<file path="src/rtl/proc_pkg.sv">
// proc_pkg
//   Shared definitions for param_processor: opcode values, FSM state
//   encoding and helpers that derive instruction-field positions from
//   the data width and register address width.
//   No ports (package).
package proc_pkg;

  // Opcode values (instruction bits [DATA_W-1 -: 3])
  localparam logic [2:0] OP_MV  = 3'b000;
  localparam logic [2:0] OP_ADD = 3'b001;
  localparam logic [2:0] OP_SUB = 3'b010;
  localparam logic [2:0] OP_AND = 3'b011;
  localparam logic [2:0] OP_OUT = 3'b100;
  localparam logic [2:0] OP_MVI = 3'b101;
  localparam logic [2:0] OP_OR  = 3'b110;
  localparam logic [2:0] OP_XOR = 3'b111;

  // Instruction phases; T0 doubles as idle/fetch
  typedef enum logic [1:0] {
    T0 = 2'd0,
    T1 = 2'd1,
    T2 = 2'd2,
    T3 = 2'd3
  } state_t;

  // MSB of the 3-bit opcode field
  function automatic int op_msb(input int data_w);
    return data_w - 1;
  endfunction

  // MSB of the Rx field
  function automatic int rx_msb(input int data_w);
    return data_w - 4;
  endfunction

  // MSB of the Ry field
  function automatic int ry_msb(input int data_w, input int reg_aw);
    return data_w - 4 - reg_aw;
  endfunction

  // Width of the zero-extended immediate (overlaps Ry and below)
  function automatic int imm_w(input int data_w, input int reg_aw);
    return data_w - 3 - reg_aw;
  endfunction

endpackage

</file>
<file path="src/rtl/proc_alu.sv">
// proc_alu
//   Combinational ALU for param_processor.
//   Ports:
//     a_i      [DATA_W-1:0]  first operand (latched A register)
//     b_i      [DATA_W-1:0]  second operand (bus value, i.e. Ry)
//     op_i     [2:0]         opcode
//     result_o [DATA_W-1:0]  result, modulo 2^DATA_W
//     carry_o                add carry-out / sub borrow; 0 for logic ops
module proc_alu
  import proc_pkg::*;
#(
  parameter int DATA_W = 16
) (
  input  logic [DATA_W-1:0] a_i,
  input  logic [DATA_W-1:0] b_i,
  input  logic [2:0]        op_i,
  output logic [DATA_W-1:0] result_o,
  output logic              carry_o
);

  // One extra bit holds the carry (add) or borrow (sub); for a subtraction
  // of zero-extended operands the top bit is set exactly when a < b.
  logic [DATA_W:0] sum_s;
  logic [DATA_W:0] diff_s;

  assign sum_s  = {1'b0, a_i} + {1'b0, b_i};
  assign diff_s = {1'b0, a_i} - {1'b0, b_i};

  // Operation select
  always_comb begin
    result_o = '0;
    carry_o  = 1'b0;
    case (op_i)
      OP_ADD: begin
        result_o = sum_s[DATA_W-1:0];
        carry_o  = sum_s[DATA_W];
      end
      OP_SUB: begin
        result_o = diff_s[DATA_W-1:0];
        carry_o  = diff_s[DATA_W];
      end
      OP_AND: result_o = a_i & b_i;
      OP_OR:  result_o = a_i | b_i;
      OP_XOR: result_o = a_i ^ b_i;
      default: begin
        result_o = '0;
        carry_o  = 1'b0;
      end
    endcase
  end

endmodule

</file>
<file path="src/rtl/param_processor.sv">
// param_processor
//   Parametrised multicycle processor. One instruction per run handshake;
//   the shared bus is a mux driven from state, IR and register file.
//   Optional feature macro: PROC_FLAGS_EN adds zero/carry flag registers
//   and the flag_z/flag_c ports.
//   Ports:
//     clock              rising-edge clock
//     resetn             synchronous reset, active HIGH despite the name
//     run                start request, sampled only in T0
//     iin  [DATA_W-1:0]  instruction word, captured with run in T0
//     done               high during the final cycle of each instruction
//     bus  [DATA_W-1:0]  current internal bus value
//     flag_z, flag_c     result-zero / carry-borrow (PROC_FLAGS_EN only)
//   DATA_W must be at least 3 + 2*REG_AW + 1; REG_CNT a power of two >= 2.
module param_processor
  import proc_pkg::*;
#(
  parameter  int DATA_W  = 16,
  parameter  int REG_CNT = 8,
  localparam int REG_AW  = $clog2(REG_CNT)
) (
  input  logic              clock,
  input  logic              resetn,
  input  logic              run,
  input  logic [DATA_W-1:0] iin,
  output logic              done,
  output logic [DATA_W-1:0] bus
`ifdef PROC_FLAGS_EN
  ,
  output logic              flag_z,
  output logic              flag_c
`endif
);

  localparam int OP_MSB = op_msb(DATA_W);
  localparam int RX_MSB = rx_msb(DATA_W);
  localparam int RY_MSB = ry_msb(DATA_W, REG_AW);
  localparam int IMM_W  = imm_w(DATA_W, REG_AW);

  state_t             state_q, state_d;
  logic [DATA_W-1:0]  ir_q, ir_d;
  logic [DATA_W-1:0]  a_q, a_d;
  logic [DATA_W-1:0]  g_q, g_d;
  logic [DATA_W-1:0]  regs_q [REG_CNT];

  logic [2:0]         opcode_s;
  logic [REG_AW-1:0]  rx_s;
  logic [REG_AW-1:0]  ry_s;
  logic [DATA_W-1:0]  imm_s;
  logic               is_alu_s;
  logic [DATA_W-1:0]  bus_s;
  logic               done_s;
  logic               rf_we_s;
  logic [DATA_W-1:0]  alu_res_s;
  logic               alu_carry_s;

  // Instruction field decode from the held IR
  assign opcode_s = ir_q[OP_MSB -: 3];
  assign rx_s     = ir_q[RX_MSB -: REG_AW];
  assign ry_s     = ir_q[RY_MSB -: REG_AW];
  assign imm_s    = {{(DATA_W-IMM_W){1'b0}}, ir_q[IMM_W-1:0]};

  // Classify opcodes that take the three-step ALU path
  always_comb begin
    is_alu_s = 1'b0;
    case (opcode_s)
      OP_ADD, OP_SUB, OP_AND, OP_OR, OP_XOR: is_alu_s = 1'b1;
      default:                               is_alu_s = 1'b0;
    endcase
  end

  // Bus mux and done: purely a function of state, IR and registers
  always_comb begin
    bus_s  = '0;
    done_s = 1'b0;
    case (state_q)
      T0: begin
        bus_s  = '0;
        done_s = 1'b0;
      end
      T1: begin
        case (opcode_s)
          OP_MV: begin
            bus_s  = regs_q[ry_s];
            done_s = 1'b1;
          end
          OP_MVI: begin
            bus_s  = imm_s;
            done_s = 1'b1;
          end
          OP_OUT: begin
            bus_s  = regs_q[rx_s];
            done_s = 1'b1;
          end
          default: begin
            bus_s  = regs_q[rx_s];
            done_s = 1'b0;
          end
        endcase
      end
      T2: begin
        bus_s  = regs_q[ry_s];
        done_s = 1'b0;
      end
      T3: begin
        bus_s  = g_q;
        done_s = 1'b1;
      end
      default: begin
        bus_s  = '0;
        done_s = 1'b0;
      end
    endcase
  end

  assign bus  = bus_s;
  assign done = done_s;

  // In T2 the bus carries Ry, so the second operand is simply the bus
  proc_alu #(
    .DATA_W (DATA_W)
  ) u_alu (
    .a_i      (a_q),
    .b_i      (bus_s),
    .op_i     (opcode_s),
    .result_o (alu_res_s),
    .carry_o  (alu_carry_s)
  );

  // Next-state, IR/A/G capture and register-write enable
  always_comb begin
    state_d = state_q;
    ir_d    = ir_q;
    a_d     = a_q;
    g_d     = g_q;
    rf_we_s = 1'b0;
    case (state_q)
      T0: begin
        if (run) begin
          ir_d    = iin;
          state_d = T1;
        end else begin
          state_d = T0;
        end
      end
      T1: begin
        if (is_alu_s) begin
          a_d     = bus_s;
          state_d = T2;
        end else begin
          rf_we_s = (opcode_s != OP_OUT);
          state_d = T0;
        end
      end
      T2: begin
        g_d     = alu_res_s;
        state_d = T3;
      end
      T3: begin
        rf_we_s = 1'b1;
        state_d = T0;
      end
      default: begin
        state_d = T0;
      end
    endcase
  end

  // FSM and datapath registers
  always_ff @(posedge clock) begin
    if (resetn) begin
      state_q <= T0;
      ir_q    <= '0;
      a_q     <= '0;
      g_q     <= '0;
    end else begin
      state_q <= state_d;
      ir_q    <= ir_d;
      a_q     <= a_d;
      g_q     <= g_d;
    end
  end

  // Register file; Rx is always written from the bus value
  always_ff @(posedge clock) begin
    if (resetn) begin
      for (int i = 0; i < REG_CNT; i++) begin
        regs_q[i] <= '0;
      end
    end else if (rf_we_s) begin
      regs_q[rx_s] <= bus_s;
    end
  end

`ifdef PROC_FLAGS_EN
  logic flag_z_q, flag_z_d;
  logic flag_c_q, flag_c_d;

  // Flags follow the ALU result only on the T2->T3 edge
  always_comb begin
    if (state_q == T2) begin
      flag_z_d = (alu_res_s == '0);
      flag_c_d = alu_carry_s;
    end else begin
      flag_z_d = flag_z_q;
      flag_c_d = flag_c_q;
    end
  end

  // Flag registers
  always_ff @(posedge clock) begin
    if (resetn) begin
      flag_z_q <= 1'b0;
      flag_c_q <= 1'b0;
    end else begin
      flag_z_q <= flag_z_d;
      flag_c_q <= flag_c_d;
    end
  end

  assign flag_z = flag_z_q;
  assign flag_c = flag_c_q;
`else
  // Carry has no consumer without flags
  logic unused_carry_s;
  assign unused_carry_s = alu_carry_s;
`endif

endmodule

</file>
<file path="config.mk">
export PLATFORM = ihp-sg13g2
export DESIGN_NAME = param_processor
export DESIGN_NICKNAME = d
export VERILOG_FILES = /design/src/rtl/proc_pkg.sv /design/src/rtl/proc_alu.sv /design/src/rtl/param_processor.sv
export SDC_FILE = /design/constraint.sdc
export NUM_CORES = 1
export LEC_CHECK = 0
export BUFFER_PORTS_ARGS = -buffer_cell sg13g2_buf_2
export CAP_MARGIN = 25
export CORE_UTILIZATION = 65
export DETAILED_ROUTE_END_ITERATION = 10
export PLACE_DENSITY = 0.87
export SETUP_SLACK_MARGIN = 0.1
export SLEW_MARGIN = 20
export SYNTH_ARGS = -nofsm -noshare
export SYNTH_HDL_FRONTEND = slang
export SYNTH_SLANG_ARGS = --single-unit
export TNS_END_PERCENT = 5
</file>
<file path="constraint.sdc">
create_clock -name clock -period 7.4 [get_ports clock]
set_input_delay 0.37 -clock clock [delete_from_list [all_inputs] [get_ports clock]]
set_output_delay 0.37 -clock clock [all_outputs]
set_load 0.005 [all_outputs]
</file>
==> out/summary.txt, run 1 <==
Status: complete, but fails checks
Failing checks: max-fanout violations
Clock power frac: 37.5%
Final hold vios: 0
Clock skew: 0.00787 ns
Min Tclk post-route: 3.90 ns
Top cell type's share of synthesized area: 40.2%
Clock sinks: 184
Most frequent cells in the layout: 184 x dfrbpq_1, 184 x tiehi, 170 x o21ai_1
Cts repair resizes: 0
Critical path arrival: 4.16 ns
Tap cells: 0
RSZ-0062 raised after global routing: false
Worst-skew pair later-pin latency: 0.38 ns
Worst IR drop on VDD: 3280 uV
Remaining DRCs: 0
Max frequency: 256 MHz
Seq pwr share: 52.8%
Slew @ Worst Pin: 0.603 ns
Tot GR Track Use: 13.2%
Sw Share: 18.5%
Die Area: 48700 sq um
TritonCTS clock tree: done
Via count: 11300
Leakage: 685 nW
Worst-path fanout max: 8
Starting Density: 66.7%
Syn Area/Cell: 16.2 sq um
Max-Slew Margin vs Limit: 75.9%
Layout cell share with drive strength beyond 1: 5.46%
GPL Wtd Cong: 0.465
Startpoint Class: flip-flop
Synthesized area: 22400 sq um
Die X-Extent: 221 microns
Avg WL per Cell: 29.5 microns
Unique masters post-synth: 38
Core area: 33600 sq um
Post-CTS setup buffers: 0
Cell Int Power: 2.12 mW
#FFs+latches synth: 184
Vias/cell: 6.89
Psw: 0.482 mW
Worst slack at placement: 3.58 ns
Rows: 48
Top cells by area, synth: dfrbpq_1 40%, mux4_1 10%, mux2_1 7.0%, o21ai_1 6.9%, nand2_1 5.3%
CTS H-tree depth: 5
HP Class: in -> reg
Layout area overhead: 12.8%
IO Pins: 36
Cells after Synth: 1385
Setup TNS: 0 ns
Max-fanout violation count: 1
Root buffer selected by CTS: buf_8
Dpl hpwl: 36100 microns
Max clock buf depth: 3
Syn. warnings: 1
Vias in the first global route: 11100
PD cells: 103 nW/um^2
Final setup fails: 0
Final Slew Violations: 0
Part of the power in combinational logic: 9.8%
Setup ws final: 3.50 ns
Inserted Clock Buffers: 49
Ys flop type: dfrbpq_1
Initial antenna violation count: 0
Post-synthesis sequential area ratio: 40.2%
Final #Nets: 1661
WS Path Type: reg -> reg
Req. time, crit path: 7.65 ns
Crit. End Element: flip-flop
Die height: 221 microns
Worst-path clk slew: 0.03 ns
Cts hold-fix bufs: 0
Grt ovf: 0
Antenna cells: 0
Maxcap violations: 0
DRT iter0 DRCs: 918
TritonRoute pass-1 iters: 5
Final Cycle Share: 52.8%
First-pass GRT wire length: 75900 microns
Largest net degree at the start of global routing: 17
Post-route ant nets: 0
Hold WS: 0.170 ns
DRT Wirelength: 48500 microns
Port Buffers: 35
Hold path startpoint: iin[1]
Synth area leader: dfrbpq_1
[Yosys cell counts (16+ instances only)]
cell type / count
mux2_1: 87
xnor2_1: 24
dfrbpq_1: 184
nand4_1: 19
inv_1: 36
a221oi_1: 16
a21oi_1: 70
and2_1: 24
buf_2: 20
a22oi_1: 22
nor2_1: 77
nand2_1: 165
buf_1: 125
nor3_1: 43
mux4_1: 61
nand3_1: 98
a21o_1: 17
nor2b_1: 38
o21ai_1: 170
[critical path, stage by stage, from the launching register on]
cell      delay [ns]
dfrbpq_1        0.42
buf_1           0.38
mux4_1          0.31
mux2_1          0.18
a221oi_1        0.15
a21o_1          0.22
inv_4           0.05
nor4_2          0.37
mux2_1          0.26
or4_1           0.21
o21ai_1         0.15
a21o_1          0.18
a21o_1          0.18
nand4_1         0.24
nand4_1         0.10
nand3b_1        0.19
a21o_1          0.15
nand4_1         0.05
[power groups by stage]
stage / Clock (mW) / Combinational (mW) / Sequential, mW
final: 0.975 / 0.254 / 1.37
after global placement: 0 / 0.238 / 1.39
after global routing: 1.02 / 0.275 / 1.37
after floorplan: 0 / 0.214 / 1.38
after detailed placement: 0 / 0.245 / 1.39
after CTS: 0.975 / 0.247 / 1.37
[routing by layer]
layer   wire [microns]  global-route usage, %
Metal2           24500                   34.0
Metal4            3930                   1.03
Metal3           20100                   19.5
Metal5              90                      0
[area by class of cell]
cell class	instances	area (sq um)
Clock buffer	49	1500
Clock inverter	8	43.5
Tie cell	184	1340
Timing Repair Buffer	182	1380
Fill cell	1373	8330
Sequential cell	184	9010
Multi-Input combinational cell	1002	11800
Inverter	39	232
[path summary, 6_finish.rpt]
path,to,slack [ns],depth (start not counted)
worst max-delay path,g_q[15],3.50,17
worst min-delay path,ir_q[1],0.17,3
worst max register to register,g_q[15],3.50,17
worst min register to register,ir_q[1],0.30,2
[state kept, by name, summed over array words and instances (netlist names), named ones only]
register  count
g_q          16
a_q          16
regs_q      128
ir_q         16
state_q       2
[logic make-up after synthesis]
logic type	count (synthesis)	share of synthesized area, %
compound gates	295	12.8
buf+inv	198	7.27
mux	148	17.4
flops	184	40.2
simple gates	528	20.3
xor+xnor	31	2.01
other cells	1	0.0324
[metrics by stage]
stage                     utilization (%)  total power, mW  area [sq um]  cells
after floorplan                         -             1.59         23800   1568
after global placement               70.6             1.62         23700   1591
after detailed placement             70.6             1.63         23700   1591
after CTS                            75.2             2.60         25300   1648
after global routing                 75.2             2.67         25300   1648
final                                75.2             2.60         25300   1648
(Power assumes the default switching activity.)
==> inputs of run 2 (changes only) <==
--- a/config.mk
+++ b/config.mk
@@ -7,9 +7,9 @@
 export LEC_CHECK = 0
 export BUFFER_PORTS_ARGS = -buffer_cell sg13g2_buf_2
 export CAP_MARGIN = 25
-export CORE_UTILIZATION = 65
+export CORE_UTILIZATION = 57
 export DETAILED_ROUTE_END_ITERATION = 10
-export PLACE_DENSITY = 0.87
+export PLACE_DENSITY = 0.81
 export SETUP_SLACK_MARGIN = 0.1
 export SLEW_MARGIN = 20
 export SYNTH_ARGS = -nofsm -noshare
==> constraint.sdc (replaced) <==
create_clock -name clock -period 3.2 [get_ports clock]
set_input_delay 0.16 -clock clock [delete_from_list [all_inputs] [get_ports clock]]
set_output_delay 0.16 -clock clock [all_outputs]
set_load 0.005 [all_outputs]
==> out/summary.txt, run 2 (synthesized netlist as in run 1, its figures left out) <==
Status: complete, but fails checks
Failing checks: max-fanout violations
Dpl hpwl: 35800 microns (-0.86%)
Max-Slew Margin vs Limit: 79.1% (+3.1 points)
IO Pins: 36 (unchanged)
Die Area: 54400 sq um (+12%)
Post-route ant nets: 0 (unchanged)
Setup TNS: 0 ns (unchanged)
Final Slew Violations: 0 (unchanged)
Root buffer selected by CTS: buf_8
DRT iter0 DRCs: 969 (+5.6%)
Final Cycle Share: 96.7% (+44 points)
Via count: 11900 (+5.1%)
TritonRoute pass-1 iters: 5 (unchanged)
Finished Layout Cells: 1718 (+4.2%)
Design area: 26200 sq um (+3.4%)
Routed length on Metal2: 25900 microns (+5.8%)
Largest net degree at the start of global routing: 17 (unchanged)
Top sig layer: Metal5
GPL Wtd Cong: 0.458 (-1.4%)
Max clock buf depth: 3 (unchanged)
WS Path Type: reg -> reg
Inserted Clock Buffers: 49 (unchanged)
Worst-skew pair later-pin latency: 0.39 ns (about the same)
Max reg flops: 128 (unchanged)
R2R Setup Slk: 0.11 ns (-3.39 ns)
Vias/cell: 6.94 (+0.84%)
Critical Path Sink: g_q[15]
Starting Density: 57.7% (-9.0 points)
Core area: 38900 sq um (+16%)
Maxcap violations: 0 (unchanged)
HP Class: reg -> reg
Worst-path clk slew: 0.03 ns (about the same)
Die height: 233 microns (+5.7%)
Top reg by flops: regs_q
RSZ-0062 raised after global routing: true
Worst-path fanout max: 6 (-2)
Die X-Extent: 233 microns (+5.7%)
Port Buffers: 35 (unchanged)
Layout area overhead: 16.6%
Critical path arrival: 3.34 ns (-0.82 ns)
Leakage: 975 nW (+42%)
Final setup fails: 0 (unchanged)
Min Tclk post-route: 3.09 ns (-0.809 ns)
Slew @ Worst Pin: 0.524 ns (-0.0788 ns)
Initial antenna violation count: 0 (unchanged)
DR WL Metal3: 22100 microns (+10%)
Tot GR Track Use: 12.4% (-0.80 points)
Tap cells: 0 (unchanged)
Clock sinks: 184 (unchanged)
PD cells: 233 nW/um^2 (+130%)
DRT Wirelength: 53500 microns (+10%)
Crit. End Element: flip-flop
Most common cell after layout, fill and taps aside: tiehi
First-pass GRT wire length: 79700 microns (+5.1%)
TritonCTS clock tree: done
Rows: 52 (+8.3%)
Vias in the first global route: 11200 (+0.60%)
Max frequency: 323 MHz (+26%)
Grt ovf: 0 (unchanged)
Final hold vios: 0 (unchanged)
Startpoint Class: flip-flop
WL Metal4: 5490 microns (+40%)
Clock skew: 0.0222 ns (+0.0143 ns)
Placed cell count: 1619 (+1.8%)
Depth of the most critical reg-to-reg path: 19 (+2)
Max-fanout violation count: 1 (unchanged)
Reg-to-reg critical path endpoint: g_q[15]
Placed Area: 24000 sq um (+1.0%)
CTS H-tree depth: 5 (unchanged)
Avg WL per Cell: 31.2 microns (+5.8%)
Final #Nets: 1731 (+4.2%)
Worst IR drop on VDD: 12100 uV (+270%)
Req. time, crit path: 3.45 ns (-4.20 ns)
Layout cell share with drive strength beyond 1: 7.97% (+2.5 points)
Most frequent cells in the layout: 184 x tiehi, 179 x dfrbpq_1, 170 x o21ai_1, 170 x buf_1, 165 x nand2_1
Remaining DRCs: 0 (unchanged)
Antenna cells: 0 (unchanged)
[run 2: cell types whose count changed in the layout (fill, tap and decap cells not counted), sizes merged]
| cell | before | now |
|---|---|---|
| dlygate4sd3 | 0 | 18 |
| buf | 231 | 283 |
[run 2: what timing repair did]
item                       CTS  global route
hold buffers                18             0
cloned                       0             0
hold endpoints to repair    26             0
setup endpoints to repair    7            11
setup buffers                5            19
resized for setup            9            33
pin swaps                    1            25
[run 2: per-stage QoR]
stage               total power [mW]  worst slack, ns  hold WS [ns]  util (%)
global placement                3.76           0.0941         0.286      61.7
floorplan                       3.68            0.247         0.266         -
CTS                             6.03            0.121         0.302      66.6
finish                          6.10            0.105         0.305      67.3
detailed placement              3.78           0.0380         0.289      61.7
global route                    6.24           -0.104         0.282      67.3
[run 2: power by group]
group / total [mW] / switching [mW] / internal [mW]
clock: 2.28 / 0.784 / 1.49
sequential: 3.18 / 0.0273 / 3.15
combinational: 0.642 / 0.344 / 0.297
total: 6.10 / 1.16 / 4.94
[run 2: worst max-delay path, cell delays in order, from the launching register on]
cell,delay [ns]
dfrbpq_2,0.25
buf_8,0.12
mux4_1,0.22
mux2_2,0.16
a221oi_1,0.16
a21o_2,0.17
inv_4,0.04
nor4_2,0.18
buf_1,0.12
mux2_1,0.18
or4_1,0.21
o21ai_1,0.12
a21o_2,0.14
a21o_1,0.15
nand4_1,0.17
buf_4,0.14
nand4_1,0.05
nand3b_1,0.18
a21o_1,0.15
nand4_1,0.04
[run 2: area by class of cell]
| cell class | count | area (sq um) |
|---|---|---|
| clock buffer | 49 | 1500 |
| clock inverter | 8 | 43.5 |
| fill | 1727 | 12700 |
| inverter | 39 | 232 |
| multi-input combinational | 1002 | 11800 |
| sequential | 184 | 9020 |
| tie | 184 | 1340 |
| timing repair buffer | 252 | 2190 |
[run 2: metal layers]
layer	global-route usage, %	vias to the layer above
Metal5	0	-
Metal4	0.994	9
Metal3	18.2	764
Metal2	32.2	5578
Metal1	-	5580
[run 2: how the worst min path moves through the flow]
stage                             from      endpoint  slack (ns)  depth (start not counted)
after global placement    regs_q[1][7]  regs_q[1][7]        0.29                          2
after global routing            iin[0]       ir_q[0]        0.28                          4
after CTS                 regs_q[5][5]  regs_q[5][5]        0.30                          2
after floorplan                 iin[0]       ir_q[0]        0.27                          2
final                          ir_q[0]       ir_q[0]        0.31                          2
after detailed placement        g_q[5]        g_q[5]        0.29                          2
==> inputs of run 3 (changes only) <==
--- a/config.mk
+++ b/config.mk
@@ -10,7 +10,7 @@
 export CORE_UTILIZATION = 57
 export DETAILED_ROUTE_END_ITERATION = 10
 export PLACE_DENSITY = 0.81
-export SETUP_SLACK_MARGIN = 0.1
+export SETUP_SLACK_MARGIN = 0.15
 export SLEW_MARGIN = 20
 export SYNTH_ARGS = -nofsm -noshare
 export SYNTH_HDL_FRONTEND = slang
==> out/summary.txt, run 3 (synthesized netlist as in run 1, its figures left out) <==
Rows: 52 (unchanged)
Inserted Clock Buffers: 49 (unchanged)
Req. time, crit path: 3.44 ns (about the same)
Startpoint Class: flip-flop
Most common cell after layout, fill and taps aside: tiehi
Grt ovf: 0 (unchanged)
First-pass GRT wire length: 79800 microns (about the same)
Vias/cell: 6.93 (-0.16%)
Max-fanout violation count: 1 (unchanged)
Clock skew: 0.0226 ns (+0.000419 ns)
Finished Layout Cells: 1720 (+0.12%)
WS Path Type: reg -> reg
Fillers: 1731 (+0.23%)
Layout cell share with drive strength beyond 1: 7.91% (-0.067 points)
Worst-path clk slew: 0.03 ns (about the same)
CTS H-tree depth: 5 (unchanged)
Vias in the first global route: 11200 (+0.080%)
Layout area overhead: 16.6% (about the same)
Slew @ Worst Pin: 0.527 ns (+0.00302 ns)
Die X-Extent: 233 microns (unchanged)
Final Slew Violations: 0 (unchanged)
Worst IR drop on VDD: 11800 uV (-2.1%)
Status: complete, but fails checks
Tot GR Track Use: 12.4% (about the same)
Die Area: 54400 sq um (unchanged)
Via count: 11900 (-0.042%)
Post-route ant nets: 0 (unchanged)
TritonCTS clock tree: done
Max frequency: 324 MHz (+0.35%)
Final Cycle Share: 96.4% (-0.34 points)
Dpl hpwl: 35800 microns (unchanged)
Max clock buf depth: 3 (unchanged)
Clock sinks: 184 (unchanged)
Tap cells: 0 (unchanged)
Remaining DRCs: 0 (unchanged)
Hold path startpoint: regs_q[2][11]
Most frequent cells in the layout: 184 x tiehi, 179 x dfrbpq_1, 171 x buf_1
Largest net degree at the start of global routing: 17 (unchanged)
PD cells: 233 nW/um^2 (about the same)
Failing checks: max-fanout violations
TritonRoute pass-1 iters: 5 (unchanged)
Antenna cells: 0 (unchanged)
Avg WL per Cell: 31.1 microns (-0.32%)
Placed cell count: 1619 (unchanged)
GPL Wtd Cong: 0.458 (unchanged)
Die height: 233 microns (unchanged)
Final hold vios: 0 (unchanged)
Maxcap violations: 0 (unchanged)
DRT Wirelength: 53400 microns (-0.21%)
Root buffer selected by CTS: buf_8
RSZ-0062 raised after global routing: true
Crit. End Element: flip-flop
IO Pins: 36 (unchanged)
Initial antenna violation count: 0 (unchanged)
Port Buffers: 35 (unchanged)
Core area: 38900 sq um (unchanged)
Max-Slew Margin vs Limit: 79.0% (-0.12 points)
Final setup fails: 0 (unchanged)
Top reg by flops: regs_q
Worst-skew pair later-pin latency: 0.39 ns (about the same)
Min Tclk post-route: 3.08 ns (-0.0109 ns)
Starting Density: 57.7% (unchanged)
Final #Nets: 1733 (+0.12%)
Overall Power: 6.10 mW (about the same)
Worst-path fanout max: 7 (+1)
Max reg flops: 128 (unchanged)
Leakage: 974 nW (about the same)
DRT iter0 DRCs: 1030 (+6.3%)
HP Class: reg -> reg
Critical path arrival: 3.32 ns (-0.02 ns)
## run 3: where the power goes
part	switching (mW)	internal, mW
Sequential	0.0278	3.15
Clock	0.783	1.49
Combinational	0.346	0.302
Total	1.16	4.95
## run 3: area by class of cell
type / instances / area, sq um / area share (%)
sequential: 184 / 9020 / 34.5
multi-input combinational: 1002 / 11800 / 45.2
inverter: 39 / 232 / 0.888
timing repair buffer: 254 / 2210 / 8.44
clock buffer: 49 / 1500 / 5.75
clock inverter: 8 / 43.5 / 0.166
tie: 184 / 1340 / 5.11
## run 3: path summary, 6_finish.rpt
check	endpoint	slack (ns)	depth (start not counted)
max	g_q[11]	0.12	19
min	regs_q[2][11]	0.31	2
max reg2reg	g_q[11]	0.12	19
min reg2reg	regs_q[2][11]	0.31	2
## run 3: routing by layer
layer,global-route usage (%),vias to the layer above,wire (microns)
Metal2,32.2,5584,26300
Metal5,0,-,68
Metal1,-,5576,-
Metal4,0.994,15,5070
Metal3,18.2,751,22000
## run 3: worst max-delay path, cell delays in order (launching register included)
cell and delay (ns):
dfrbpq_2 0.26, buf_8 0.12, mux4_1 0.22, mux2_2 0.16, a221oi_1 0.16, a21o_2 0.17
inv_4 0.04, nor4_2 0.20, buf_4 0.18, nand2_2 0.05, o21ai_1 0.17, xnor2_1 0.22
nand4_1 0.13, a21o_2 0.19, nand4_1 0.06, buf_4 0.11, nand4_1 0.15, xor2_1 0.15
a22oi_1 0.11, a21oi_1 0.07
## run 3: repair_timing
action | in CTS | in global routing
pin swaps | 2 | 20
endpoints found under the hold margin | 26 | 0
endpoints found under the setup margin | 8 | 12
hold buffers | 18 | 0
gates resized for setup | 9 | 31
setup buffers | 6 | 20
## run 3: metrics by stage
step	hold slack, ns	setup TNS, ns	util [%]	instance area (sq um)	worst slack [ns]
floorplan	0.266	0	-	23800	0.247
global placement	0.286	0	61.7	24000	0.0941
detailed placement	0.289	0	61.7	24000	0.0380
CTS	0.302	0	66.6	25900	0.124
global route	0.282	-0.421	67.3	26200	-0.0835
finish	0.307	0	67.3	26200	0.116
